--- config.mk ---
export PLATFORM = asap7
export DESIGN_NAME = manchester_rx
export DESIGN_NICKNAME = d
export VERILOG_FILES = /design/src/rtl/manchester_rx.sv
export SDC_FILE = /design/constraint.sdc
export NUM_CORES = 1
export LEC_CHECK = 0
export ABC_AREA = 1
export BUFFER_PORTS_ARGS = -buffer_cell BUFx2_ASAP7_75t_R
export CORE_MARGIN = 0.75
export CORE_UTILIZATION = 30
export CORNER = TC
export CTS_CLUSTER_DIAMETER = 30
export DETAILED_ROUTE_END_ITERATION = 7
export PLACE_DENSITY = 0.48
export RECOVER_POWER = 100
export SYNTH_ARGS = -nofsm -noshare
export SYNTH_HDL_FRONTEND = slang
export SYNTH_SLANG_ARGS = --single-unit
--- constraint.sdc ---
# times in ps, capacitances in fF
create_clock -name clk -period 440 [get_ports clk]
set_input_delay 22 -clock clk [delete_from_list [all_inputs] [get_ports clk]]
set_output_delay 22 -clock clk [all_outputs]
set_load 10 [all_outputs]
--- src/rtl/manchester_rx.sv ---
// Oversampled Manchester receiver: preamble lock, "11" SFD, LSB-first word deserializer.
// Define MANCH_RX_ERRCNT_EN to add the 8-bit saturating err/ovr event counter port err_cnt.
module manchester_rx #(
  parameter int OVS      = 8,
  parameter int DW       = 8,
  parameter int PRE_BITS = 4
) (
  input  logic          clk,
  input  logic          rst,
  input  logic          d_in,
  output logic [DW-1:0] dout,
  output logic          dout_valid,
  input  logic          dout_ready,
  output logic          locked,
  output logic          frame_end,
  output logic          err,
  output logic          ovr
`ifdef MANCH_RX_ERRCNT_EN
  ,
  output logic [7:0]    err_cnt
`endif
);

  localparam int CW   = $clog2(2 * OVS) + 1;
  localparam int MAXB = (DW > PRE_BITS) ? DW : PRE_BITS;
  localparam int BCW  = $clog2(MAXB + 1);

  localparam logic [CW-1:0]  LO_C  = CW'(OVS - OVS / 4);
  localparam logic [CW-1:0]  HI_C  = CW'(OVS + OVS / 4);
  localparam logic [BCW-1:0] DW_C  = BCW'(DW);
  localparam logic [BCW-1:0] PRE_C = BCW'(PRE_BITS);

  localparam logic [1:0] IDLE = 2'd0;
  localparam logic [1:0] PRE  = 2'd1;
  localparam logic [1:0] SFD  = 2'd2;
  localparam logic [1:0] DATA = 2'd3;

  logic          sync1_q, sync2_q, line_q;
  logic [1:0]    state_q, state_d;
  logic [CW-1:0] cnt_q, cnt_d;
  logic [BCW-1:0] bitCnt_q, bitCnt_d;
  logic          prevBit_q, prevBit_d;
  logic [DW-1:0] sr_q, sr_d;
  logic          locked_q, locked_d;
  logic          frameEnd_q, frameEnd_d;
  logic          err_q, err_d;
  logic          ovr_q, ovr_d;
  logic [DW-1:0] dout_q, dout_d;
  logic          valid_q, valid_d;

  logic          edgeDet, edgeBit, timeout, inWindow, accept, wordDone;
  logic [CW-1:0] phase;
  logic [BCW-1:0] bitInc;
  logic [DW-1:0] wordVal;

  // phase is the number of clk since the last accepted edge, so a nominal bit reads OVS
  assign edgeDet  = sync2_q ^ line_q;
  assign edgeBit  = sync2_q;
  assign phase    = cnt_q + CW'(1);
  assign bitInc   = bitCnt_q + BCW'(1);
  assign timeout  = (state_q != IDLE) && (phase > HI_C);
  assign inWindow = (phase >= LO_C) && (phase <= HI_C);
  assign accept   = edgeDet && !timeout && ((state_q == IDLE) || inWindow);
  assign wordVal  = {edgeBit, sr_q[DW-1:1]};

  always_comb begin
    state_d    = state_q;
    cnt_d      = (state_q == IDLE) ? '0 : phase;
    bitCnt_d   = bitCnt_q;
    prevBit_d  = prevBit_q;
    sr_d       = sr_q;
    locked_d   = locked_q;
    frameEnd_d = 1'b0;
    err_d      = 1'b0;
    wordDone   = 1'b0;
    if (accept) cnt_d = '0;

    case (state_q)
      IDLE: begin
        if (edgeDet) begin
          state_d   = PRE;
          bitCnt_d  = BCW'(1);
          prevBit_d = edgeBit;
        end
      end
      PRE: begin
        if (timeout) begin
          state_d  = IDLE;
          cnt_d    = '0;
          bitCnt_d = '0;
        end else if (accept) begin
          if (edgeBit == prevBit_q) begin
            state_d  = IDLE;
            bitCnt_d = '0;
          end else begin
            prevBit_d = edgeBit;
            if (bitInc >= PRE_C) begin
              state_d  = SFD;
              locked_d = 1'b1;
              bitCnt_d = '0;
            end else begin
              bitCnt_d = bitInc;
            end
          end
        end
      end
      SFD: begin
        if (timeout) begin
          state_d  = IDLE;
          cnt_d    = '0;
          locked_d = 1'b0;
          err_d    = 1'b1;
        end else if (accept) begin
          prevBit_d = edgeBit;
          // two equal bits end the alternating run: "11" is the SFD, "00" is a violation
          if (edgeBit == prevBit_q) begin
            if (edgeBit) begin
              state_d  = DATA;
              bitCnt_d = '0;
            end else begin
              state_d  = IDLE;
              locked_d = 1'b0;
              err_d    = 1'b1;
            end
          end
        end
      end
      default: begin
        if (timeout) begin
          state_d    = IDLE;
          cnt_d      = '0;
          locked_d   = 1'b0;
          bitCnt_d   = '0;
          frameEnd_d = (bitCnt_q == '0);
          err_d      = (bitCnt_q != '0);
        end else if (accept) begin
          sr_d = wordVal;
          if (bitInc == DW_C) begin
            wordDone = 1'b1;
            bitCnt_d = '0;
          end else begin
            bitCnt_d = bitInc;
          end
        end
      end
    endcase
  end

  // a completing word may replace the held one only when it is being taken this cycle
  always_comb begin
    dout_d  = dout_q;
    valid_d = valid_q;
    ovr_d   = 1'b0;
    if (wordDone) begin
      if (!valid_q || dout_ready) begin
        dout_d  = wordVal;
        valid_d = 1'b1;
      end else begin
        ovr_d = 1'b1;
      end
    end else if (valid_q && dout_ready) begin
      valid_d = 1'b0;
    end
  end

  always_ff @(posedge clk) begin
    if (rst) begin
      sync1_q    <= 1'b0;
      sync2_q    <= 1'b0;
      line_q     <= 1'b0;
      state_q    <= IDLE;
      cnt_q      <= '0;
      bitCnt_q   <= '0;
      prevBit_q  <= 1'b0;
      sr_q       <= '0;
      locked_q   <= 1'b0;
      frameEnd_q <= 1'b0;
      err_q      <= 1'b0;
      ovr_q      <= 1'b0;
      dout_q     <= '0;
      valid_q    <= 1'b0;
    end else begin
      sync1_q    <= d_in;
      sync2_q    <= sync1_q;
      line_q     <= sync2_q;
      state_q    <= state_d;
      cnt_q      <= cnt_d;
      bitCnt_q   <= bitCnt_d;
      prevBit_q  <= prevBit_d;
      sr_q       <= sr_d;
      locked_q   <= locked_d;
      frameEnd_q <= frameEnd_d;
      err_q      <= err_d;
      ovr_q      <= ovr_d;
      dout_q     <= dout_d;
      valid_q    <= valid_d;
    end
  end

`ifdef MANCH_RX_ERRCNT_EN
  logic [7:0] errCnt_q, errCnt_d;
  logic [8:0] errSum;

  assign errSum   = {1'b0, errCnt_q} + {8'd0, err_d} + {8'd0, ovr_d};
  assign errCnt_d = errSum[8] ? 8'hFF : errSum[7:0];

  always_ff @(posedge clk) begin
    if (rst) errCnt_q <= '0;
    else     errCnt_q <= errCnt_d;
  end

  assign err_cnt = errCnt_q;
`endif

  assign dout       = dout_q;
  assign dout_valid = valid_q;
  assign locked     = locked_q;
  assign frame_end  = frameEnd_q;
  assign err        = err_q;
  assign ovr        = ovr_q;

endmodule
==> results of run 1 <==
[registers in the layout, summed over array words and instances (netlist names)]
signal      flops
dout_valid      1
sr_q            7
locked          1
state_q         2
dout            8
ovr             1
line_q          1
frame_end       1
prevBit_q       1
cnt_q           4
err             1
sync1_q         1
bitCnt_q        4
edgeBit         1
[metrics by stage]
stage | area (sq um) | setup WS, ps | total power [W]
finish | 32.4 | 91.7 | 0.000321
global route | 32.4 | 73.9 | 0.000334
CTS | 32.7 | 107 | 0.000330
detailed placement | 31.2 | 110 | 0.000241
global placement | 31.2 | 117 | 0.000242
floorplan | 29.0 | 154 | 0.000235
[worst max-delay path by stage]
| stage | from | end | slack [ps] | cells past startpoint |
|---|---|---|---|---|
| floorplan | state_q[1] | sr_q[5] | 154 | 8 |
| global placement | edgeBit | state_q[1] | 117 | 6 |
| detailed placement | edgeBit | state_q[1] | 110 | 6 |
| CTS | edgeBit | state_q[1] | 107 | 6 |
| global route | state_q[1] | cnt_q[2] | 74 | 7 |
| finish | state_q[1] | sr_q[7] | 92 | 7 |
[report_power, final]
part	switching [W]	internal, W	leakage, nW	total (W)
Clock	0.0000342	0.0000566	1.77	0.0000908
Sequential	0.00000975	0.000102	7.48	0.000111
Combinational	0.0000790	0.0000404	18.0	0.000119
[routing by layer]
| layer | part of all wire, % | global-route usage, % |
|---|---|---|
| M5 | 2.1 | 1.40 |
| M2 | 44 | 11.8 |
| M3 | 49 | 9.61 |
| M6 | 0 | 0 |
| M7 | 0 | 0 |
| M4 | 5.6 | 1.83 |
[worst register-to-register path, stage delays in order (launching register included)]
cell and delay [ps]:
DFFHQNx1 79, AND2x2 39, INVx1 30, OAI21x1 26, OAI21x1 40, NOR2x1 65, NAND2x1 29, OA211x2 30
[final cells by class]
cell class                      instances  area [sq um]
Clock buffer                            7          1.24
Fill cell                             449          63.1
Inverter                               42          1.85
Multi-Input combinational cell        142          15.9
Sequential cell                        34          9.91
Tap cell                               72          2.10
Timing Repair Buffer                   19          1.39
[Yosys cell counts, types with 2 or more instances]
master,n,area share (%)
NAND3x1,17,9.4
AND2x2,5,1.5
OAI21x1,15,6.0
NOR2x1,13,3.9
AO21x1,15,4.5
AND3x1,5,1.5
OR3x1,3,0.90
AND4x1,2,0.70
INVx1,38,5.7
OA211x2,7,2.8
NOR2x2,2,1.0
NAND2x1,21,6.3
XOR2x2,4,2.2
AOI21x1,22,8.8
BUFx6f,3,1.5
OA21x2,3,1.1
INVx2,2,0.40
BUFx2,4,1.0
NAND2x2,2,1.0
DFFHQNx1,34,34
[timing repair]
action	4_1_cts	5_1_grt
hold buffers	3	0
hold endpoints to repair	3	0
gates resized for setup	0	0
[cells in the final DEF (no fill, tap or decap)]
| master | count |
|---|---|
| OR3x1 | 3 |
| AOI21x1 | 22 |
| OA211x2 | 7 |
| NOR3x2 | 1 |
| OA21x2 | 3 |
| NAND2x1 | 21 |
| BUFx24 | 2 |
| AND4x1 | 2 |
| NAND2x2 | 2 |
| INVx2 | 1 |
| XNOR2x2 | 1 |
| OAI21x1 | 15 |
| NAND3x1 | 17 |
| NOR2x2 | 1 |
| DFFHQNx1 | 34 |
| AND2x2 | 6 |
| AO21x1 | 15 |
| AND3x1 | 5 |
| NOR3x1 | 1 |
| INVx1 | 41 |
| OR4x1 | 1 |
| NOR2x1 | 14 |
| BUFx2 | 24 |
| AOI211x1 | 1 |
| XOR2x2 | 4 |
[cell families (layout without fill, tap and decap cells)]
family / after synthesis / in the layout
AOI/OAI and AO/OA: 63 / 63
and+or+nand+nor: 74 / 74
DFF: 34 / 34
buffers and inverters: 51 / 68
xor gates and xnor gates: 5 / 5
==> flow_metrics.env, run 1 <==
export IMPL_status="finished clean"
export IMPL_crit_fanout=14
export IMPL_worstSetupEndpointType="flop"
export IMPL_finalCritPeriodShare_pct=79.2
export IMPL_path_cells="AND2x2 -> INVx1 -> OAI21x1 -> OAI21x1 -> NOR2x1 -> NAND2x1 -> OA211x2"
export IMPL_finClkSkew_ps=5.70
export IMPL_clockBufferDepth=2
export IMPL_fin_nets=248
export IMPL_root_buffer="BUFx2"
export IMPL_relSlewSlack_pct=51.2
export IMPL_cts_made_buffers=5
export IMPL_finalNonFillerCells=316
export IMPL_dp_cells=306
export IMPL_setup_violations=0
export IMPL_overflow=0
export IMPL_whs_path_depth=4
export IMPL_grt_max_degree=19
export IMPL_die_w_um=11.3
export IMPL_r2r_end="sr_q[7]"
export IMPL_area_delta_synth_final_pct=11.6
export IMPL_fin_tns_setup_ps=0
export IMPL_drc=0
export IMPL_cap_violations=0
export IMPL_holdWs_ps=8.35
export IMPL_netlist_instances=227
export IMPL_core_rowCount=36
export IMPL_grt_use_total_pct=5.05
export IMPL_p_per_area_mw_per_mm2=9910
export IMPL_vias=1843
export IMPL_viasPerCell=5.83
export IMPL_hold_path_end="ovr"
export IMPL_htreeDepth=2
export IMPL_synth_compound_area_share_pct=23.8
export IMPL_clock_latency_ps=53
export IMPL_ys_seq_area_share_pct=34.1
export IMPL_drt_iter0_drc=64
export IMPL_core_sq_um=95.5
export IMPL_ys_types=30
export IMPL_syn_area_sq_um=29.0
export IMPL_hpwlAfterDp_um=343
export IMPL_ys_seq_elements=34
export IMPL_min_path_type="input pin to flop"
export IMPL_hp_start="dout_ready"
export IMPL_crit_type="flop to flop"
export IMPL_synth_comb_area_leader="simple AND/OR/NAND/NOR gates"
export IMPL_clk_pin_slew_worst_paths_ps=35
export IMPL_cp_common_cell="OAI21x1"
export IMPL_hold_viol_final=0
export IMPL_syn_nets=231
export IMPL_synth_warnings=1
export IMPL_worstPathArrival_ps=389
export IMPL_ir_worst_vdd_mv=2.61
export IMPL_drt_first_pass_iters=3
export IMPL_startpoint_type="flop"
export IMPL_numClockSinks=34
export IMPL_avgSynthCellArea_sq_um=0.128
export IMPL_wl_m2_um=209
export IMPL_initial_core_util_pct=30.4
export IMPL_layout_drive_gt1_share_pct=21.3
export IMPL_grt_pass1_wl_um=815
export IMPL_final_max_slew_viol_count=0
export IMPL_r2r_cells=7
export IMPL_io_buffers=16
export IMPL_ys_flop_type="DFFHQNx1"
export IMPL_antenna_left=0
export IMPL_grt_setup_unrepaired="false"
export IMPL_max_freq_ghz=2.87
export IMPL_cts_tree="built"
export IMPL_yosys_area_share_xor_xnor_pct=2.76
export IMPL_place_gp_congestion=0.567
export IMPL_die_area_sq_um=129
export IMPL_critPathSlowestCell="DFFHQNx1"
export IMPL_p_leak_nw=27.2
export IMPL_max_stage_delay_ps=79
export IMPL_n_antenna_cell=0
export IMPL_crit_buf_inv=1
export IMPL_cp_required_ps=480
export IMPL_yosys_area_share_simple_pct=28.7
export IMPL_synthArstFlopShare_pct=0
export IMPL_period_minus_slack_ps=348
export IMPL_postLayoutCoreUtil_pct=33.9
export IMPL_grt_pass1_vias=1746
export IMPL_io_pins=17
export IMPL_wl_um=478
export IMPL_routedWlPerCell_um=1.51
export IMPL_wl_m3_um=232
export IMPL_synthAdderAreaFrac_pct=0
export IMPL_r2r_slack_ps=92
export IMPL_r2r_start="state_q[1]"
export IMPL_cts_setup_buffers=0
export IMPL_tightest_slew_ps=156
export IMPL_critPathTopFamily="simple AND/OR/NAND/NOR gates"
export IMPL_die_y_um=11.3
export IMPL_wl_m4_um=27
(Power assumes the default switching activity.)
==> run 2, diff against run 1 <==
==> constraint.sdc (replaced) <==
# times in ps, capacitances in fF
create_clock -name clk -period 325 [get_ports clk]
set_input_delay 16.25 -clock clk [delete_from_list [all_inputs] [get_ports clk]]
set_output_delay 16.25 -clock clk [all_outputs]
set_load 10 [all_outputs]
==> run 2 against run 1 <==
  * Via count up 2.8%
  * Non-clock buffer count rose by 8
  * Worst setup slack worse by 76 ps
  * Sequential share of layout area is 0.59 points lower
  * Utilization rose by 0.67 points
  * First-iteration DRC count fell by 86%
==> flow_metrics.env, run 2 (synthesized netlist as in run 1, its figures left out) <==
export IMPL_max_freq_ghz=3.24
export IMPL_hpwlAfterDp_um=349
export IMPL_largest_reg_flops=8
export IMPL_core_sq_um=95.5
export IMPL_clockBufferDepth=2
export IMPL_worstSetupEndpointType="flop"
export IMPL_antenna_left=0
export IMPL_fin_nets=256
export IMPL_cap_violations=0
export IMPL_cts_tree="built"
export IMPL_initial_core_util_pct=30.4
export IMPL_io_pins=17
export IMPL_startpoint_type="flop"
export IMPL_viasPerCell=5.83
export IMPL_clock_latency_ps=54
export IMPL_finalPower_w=0.000440
export IMPL_min_path_type="input pin to flop"
export IMPL_p_leak_nw=28.1
export IMPL_grt_setup_unrepaired="false"
export IMPL_n_antenna_cell=0
export IMPL_relSlewSlack_pct=51.0
export IMPL_stdcell_area_sq_um=33.1
export IMPL_grt_pass1_wl_um=821
export IMPL_overflow=0
export IMPL_setup_violations=0
export IMPL_post_dp_cell_area_sq_um=31.8
export IMPL_die_y_um=11.3
export IMPL_final_common_cell="INVx1"
export IMPL_final_max_slew_viol_count=0
export IMPL_dp_slack_ps=22.2
export IMPL_drt_first_pass_iters=2
export IMPL_root_buffer="BUFx2"
export IMPL_core_rowCount=36
export IMPL_grt_pass1_vias=1812
export IMPL_drt_iter0_drc=9
export IMPL_vias=1895
export IMPL_area_delta_synth_final_pct=13.9
export IMPL_htreeDepth=2
export IMPL_p_per_area_mw_per_mm2=13300
export IMPL_cts_made_buffers=5
export IMPL_clk_pin_slew_worst_paths_ps=37
export IMPL_hold_viol_final=0
export IMPL_nFillCells=466
export IMPL_tightest_slew_ps=157
export IMPL_finalCritPeriodShare_pct=95.0
export IMPL_cts_setup_buffers=0
export IMPL_io_buffers=16
export IMPL_routedWlPerCell_um=1.50
export IMPL_final_cell_mix="INVx1, DFFHQNx1, BUFx2, AOI21x1, NAND2x1"
export IMPL_crit_type="flop to flop"
export IMPL_layout_drive_gt1_share_pct=24.9
export IMPL_die_area_sq_um=129
export IMPL_crit_fanout=18
export IMPL_finClkSkew_ps=5.24
export IMPL_grt_max_degree=19
export IMPL_fin_tns_setup_ps=0
export IMPL_ir_worst_vdd_mv=3.28
export IMPL_grt_use_total_pct=5.12
export IMPL_worstPathArrival_ps=347
export IMPL_period_minus_slack_ps=309
export IMPL_numClockSinks=34
export IMPL_fin_ws_ps=16.2
export IMPL_cp_required_ps=363
export IMPL_wl_um=489
export IMPL_drc=0
export IMPL_status="finished clean"
export IMPL_die_w_um=11.3
export IMPL_place_gp_congestion=0.530
-- run 2: critical path, stage by stage (launching register included) --
cell and delay [ps]:
DFFHQNx1 75, INVx1 23, NAND3x1 21, NAND2x1 18
OAI21x1 41, NOR3x2 59, AO21x1 40, AOI21x1 12
-- run 2: what timing repair did --
item,CTS,global route
gates resized for setup,0,0
hold buffers,4,0
endpoints found under the setup margin,0,0
hold endpoints to repair,3,0
-- run 2: cell type report --
| class | count | area (sq um) | area share [%] |
|---|---|---|---|
| multi-input combinational | 142 | 16.0 | 48.4 |
| sequential | 34 | 9.91 | 30.0 |
| tap | 72 | 2.10 | 6.35 |
| timing repair buffer | 27 | 1.98 | 6.00 |
| inverter | 42 | 1.95 | 5.91 |
| clock buffer | 8 | 1.12 | 3.40 |
-- run 2: through the flow --
step	hold WS, ps	std cells	util (%)
finish	7.54	325	34.6
global route	6.53	325	34.6
CTS	7.06	325	34.8
detailed placement	40.3	313	33.3
global placement	40.6	313	33.3
floorplan	23.3	227	-
-- run 2: per-layer routing --
layer / routed length (um) / part of all wire, % / global-route usage (%) / vias to the layer above
M4: 19 / 3.9 / 1.58 / 15
M7: 0 / 0 / 0 / -
M5: 12 / 2.5 / 1.77 / 0
M6: 0 / 0 / 0 / 0
M1: - / - / - / 782
M3: 240 / 49 / 10.2 / 54
M2: 216 / 44 / 11.3 / 1044
-- run 2: power by group --
part	switching (W)	leakage (nW)	total [W]	internal, W
registers	0.00000768	7.48	0.000145	0.000137
clock network	0.0000468	1.50	0.000111	0.0000645
logic	0.000118	19.2	0.000184	0.0000655
-- run 2: final timing paths --
kind	from	endpoint	slack, ps	cells after the start
worst max-delay path	cnt_q[2]	dout[7]	16	7
worst min-delay path	rst	dout[0]	8	2
worst max register to register	cnt_q[2]	dout[7]	16	7
worst min register to register	sync1_q	edgeBit	49	1
==> run 3, diff against run 2 <==
--- a/config.mk
+++ b/config.mk
@@ -7,6 +7,7 @@
 export LEC_CHECK = 0
 export ABC_AREA = 1
 export BUFFER_PORTS_ARGS = -buffer_cell BUFx2_ASAP7_75t_R
+export CORE_ASPECT_RATIO = 0.75
 export CORE_MARGIN = 0.75
 export CORE_UTILIZATION = 30
 export CORNER = TC
==> run 3 against run 2 <==
  * Clock power about the same
  * Non-clock buffer count is 4 lower
  * Maximum frequency rose by 2.0%
  * Via count decreased by 3.1%
  * Sequential share of layout area is 0.57 points higher
  * Hold slack worse by 6.0 ps
  * First-iteration DRC count grew to 3.8 times the previous value
  * Worst setup slack gained 6.0 ps
  * Final cell count down 4.3%
  * Total power fell by 1.7%
  * Largest cell class unchanged
==> flow_metrics.env, run 3 (synthesized netlist as in run 1, its figures left out) <==
export IMPL_viasPerCell=5.91
export IMPL_r2r_cells=7
export IMPL_p_per_area_mw_per_mm2=13300
export IMPL_grt_pass1_wl_um=792
export IMPL_status="finished clean"
export IMPL_htreeDepth=2
export IMPL_hp_start="dout_ready"
export IMPL_grt_setup_unrepaired="false"
export IMPL_cp_required_ps=369
export IMPL_setup_violations=0
export IMPL_die_y_um=10.0
export IMPL_fin_tns_setup_ps=0
export IMPL_io_pins=17
export IMPL_clk_pin_slew_worst_paths_ps=24
export IMPL_final_common_cell="INVx1"
export IMPL_r2r_start="cnt_q[2]"
export IMPL_core_sq_um=94.9
export IMPL_die_w_um=12.9
export IMPL_fin_nets=252
export IMPL_antenna_left=0
export IMPL_hold_viol_final=0
export IMPL_grt_use_total_pct=4.89
export IMPL_crit_type="flop to flop"
export IMPL_worstPathArrival_ps=347
export IMPL_grt_pass1_vias=1648
export IMPL_hpwlAfterDp_um=359
export IMPL_postCtsHoldBufs=3
export IMPL_final_cell_mix="INVx1, DFFHQNx1, BUFx2, AOI21x1, NAND2x1"
export IMPL_core_rowCount=31
export IMPL_p_leak_nw=27.8
export IMPL_cts_made_buffers=5
export IMPL_initial_core_util_pct=30.6
export IMPL_drt_iter0_drc=34
export IMPL_cts_setup_buffers=0
export IMPL_startpoint_type="flop"
export IMPL_relSlewSlack_pct=51.5
export IMPL_finClkSkew_ps=3.06
export IMPL_numClockSinks=34
export IMPL_overflow=0
export IMPL_grt_max_degree=19
export IMPL_clockBufferDepth=2
export IMPL_r2r_end="sr_q[4]"
export IMPL_tightest_slew_ps=155
export IMPL_crit_start="cnt_q[2]"
export IMPL_root_buffer="BUFx4"
export IMPL_crit_fanout=14
export IMPL_place_gp_congestion=0.566
export IMPL_finalCritPeriodShare_pct=93.2
export IMPL_cts_resized_gates=0
export IMPL_min_path_type="input pin to flop"
export IMPL_postLayoutCoreUtil_pct=34.2
export IMPL_cts_tree="built"
export IMPL_die_area_sq_um=129
export IMPL_worstSetupEndpointType="flop"
export IMPL_drt_first_pass_iters=2
export IMPL_n_antenna_cell=0
export IMPL_final_max_slew_viol_count=0
export IMPL_clock_latency_ps=56
export IMPL_vias=1837
export IMPL_routedWlPerCell_um=1.53
export IMPL_layout_drive_gt1_share_pct=23.7
export IMPL_r2r_slack_ps=22
export IMPL_max_freq_ghz=3.30
export IMPL_largest_reg_flops=8
export IMPL_wl_um=475
export IMPL_drc=0
export IMPL_period_minus_slack_ps=303
export IMPL_ir_worst_vdd_mv=2.65
export IMPL_cap_violations=0
export IMPL_critPathCapture="sr_q[4]"
export IMPL_io_buffers=16
export IMPL_area_delta_synth_final_pct=11.7
run 3: changes by cell type in the layout (fill, tap and decap cells not counted):
| cell | previous run | this run |
|---|---|---|
| BUFx2 | 31 | 23 |
| BUFx4 | 0 | 5 |
| BUFx10 | 1 | 0 |
| BUFx4f | 1 | 0 |
| INVx3 | 1 | 2 |
run 3: layout make-up:
cell class	count	area (sq um)
well taps	62	1.81
fillers	489	62.5
clock inverters	1	0.0729
multi-input cells	142	16.0
flip-flops and latches	34	9.91
clock buffers	7	1.02
repair buffers	23	1.69
inverters	42	1.95
run 3: power by group:
part	internal, W	total (W)	switching (W)
Combinational	0.0000612	0.000177	0.000115
Sequential	0.000138	0.000148	0.0000105
Clock	0.0000626	0.000108	0.0000451
Total	0.000262	0.000433	0.000171
run 3: stage by stage:
step	hold WS (ps)	cell area, sq um	power, W	cells	setup slack [ps]
6_report	1.50	32.5	0.000433	311	22.2
5_1_grt	0.232	32.5	0.000450	311	2.12
4_1_cts	1.20	32.6	0.000439	311	17.8
3_5_place_dp	40.4	31.3	0.000333	300	20.6
3_3_place_gp	40.4	31.3	0.000334	300	25.2
2_1_floorplan	23.3	29.0	0.000318	227	38.5
run 3: critical path, cell delays in order (launching register included):
cell and delay [ps]:
DFFHQNx1 71, INVx1 24, NAND3x1 21, NAND2x1 19, OAI21x1 37, NOR2x1 63, NAND2x1 23, OA211x2 29
run 3: how the worst min path moves through the flow:
stage,end,cells past startpoint,slack (ps)
after floorplan,sync1_q,1,23
after global placement,sync1_q,2,40
after detailed placement,sync1_q,2,40
after CTS,ovr,4,1
after global routing,ovr,4,0.2
final,ovr,4,2
run 3: routing by layer:
layer / wire length (um) / up-vias / track usage [%] / share of wire [%]
M1: - / 774 / - / -
M4: 29 / 11 / 1.59 / 6.1
M5: 8 / 0 / 1.41 / 1.7
M2: 249 / 1000 / 13.4 / 52
M6: 0 / 0 / 0 / 0
M3: 188 / 52 / 7.71 / 40
M7: 0 / - / 0 / 0
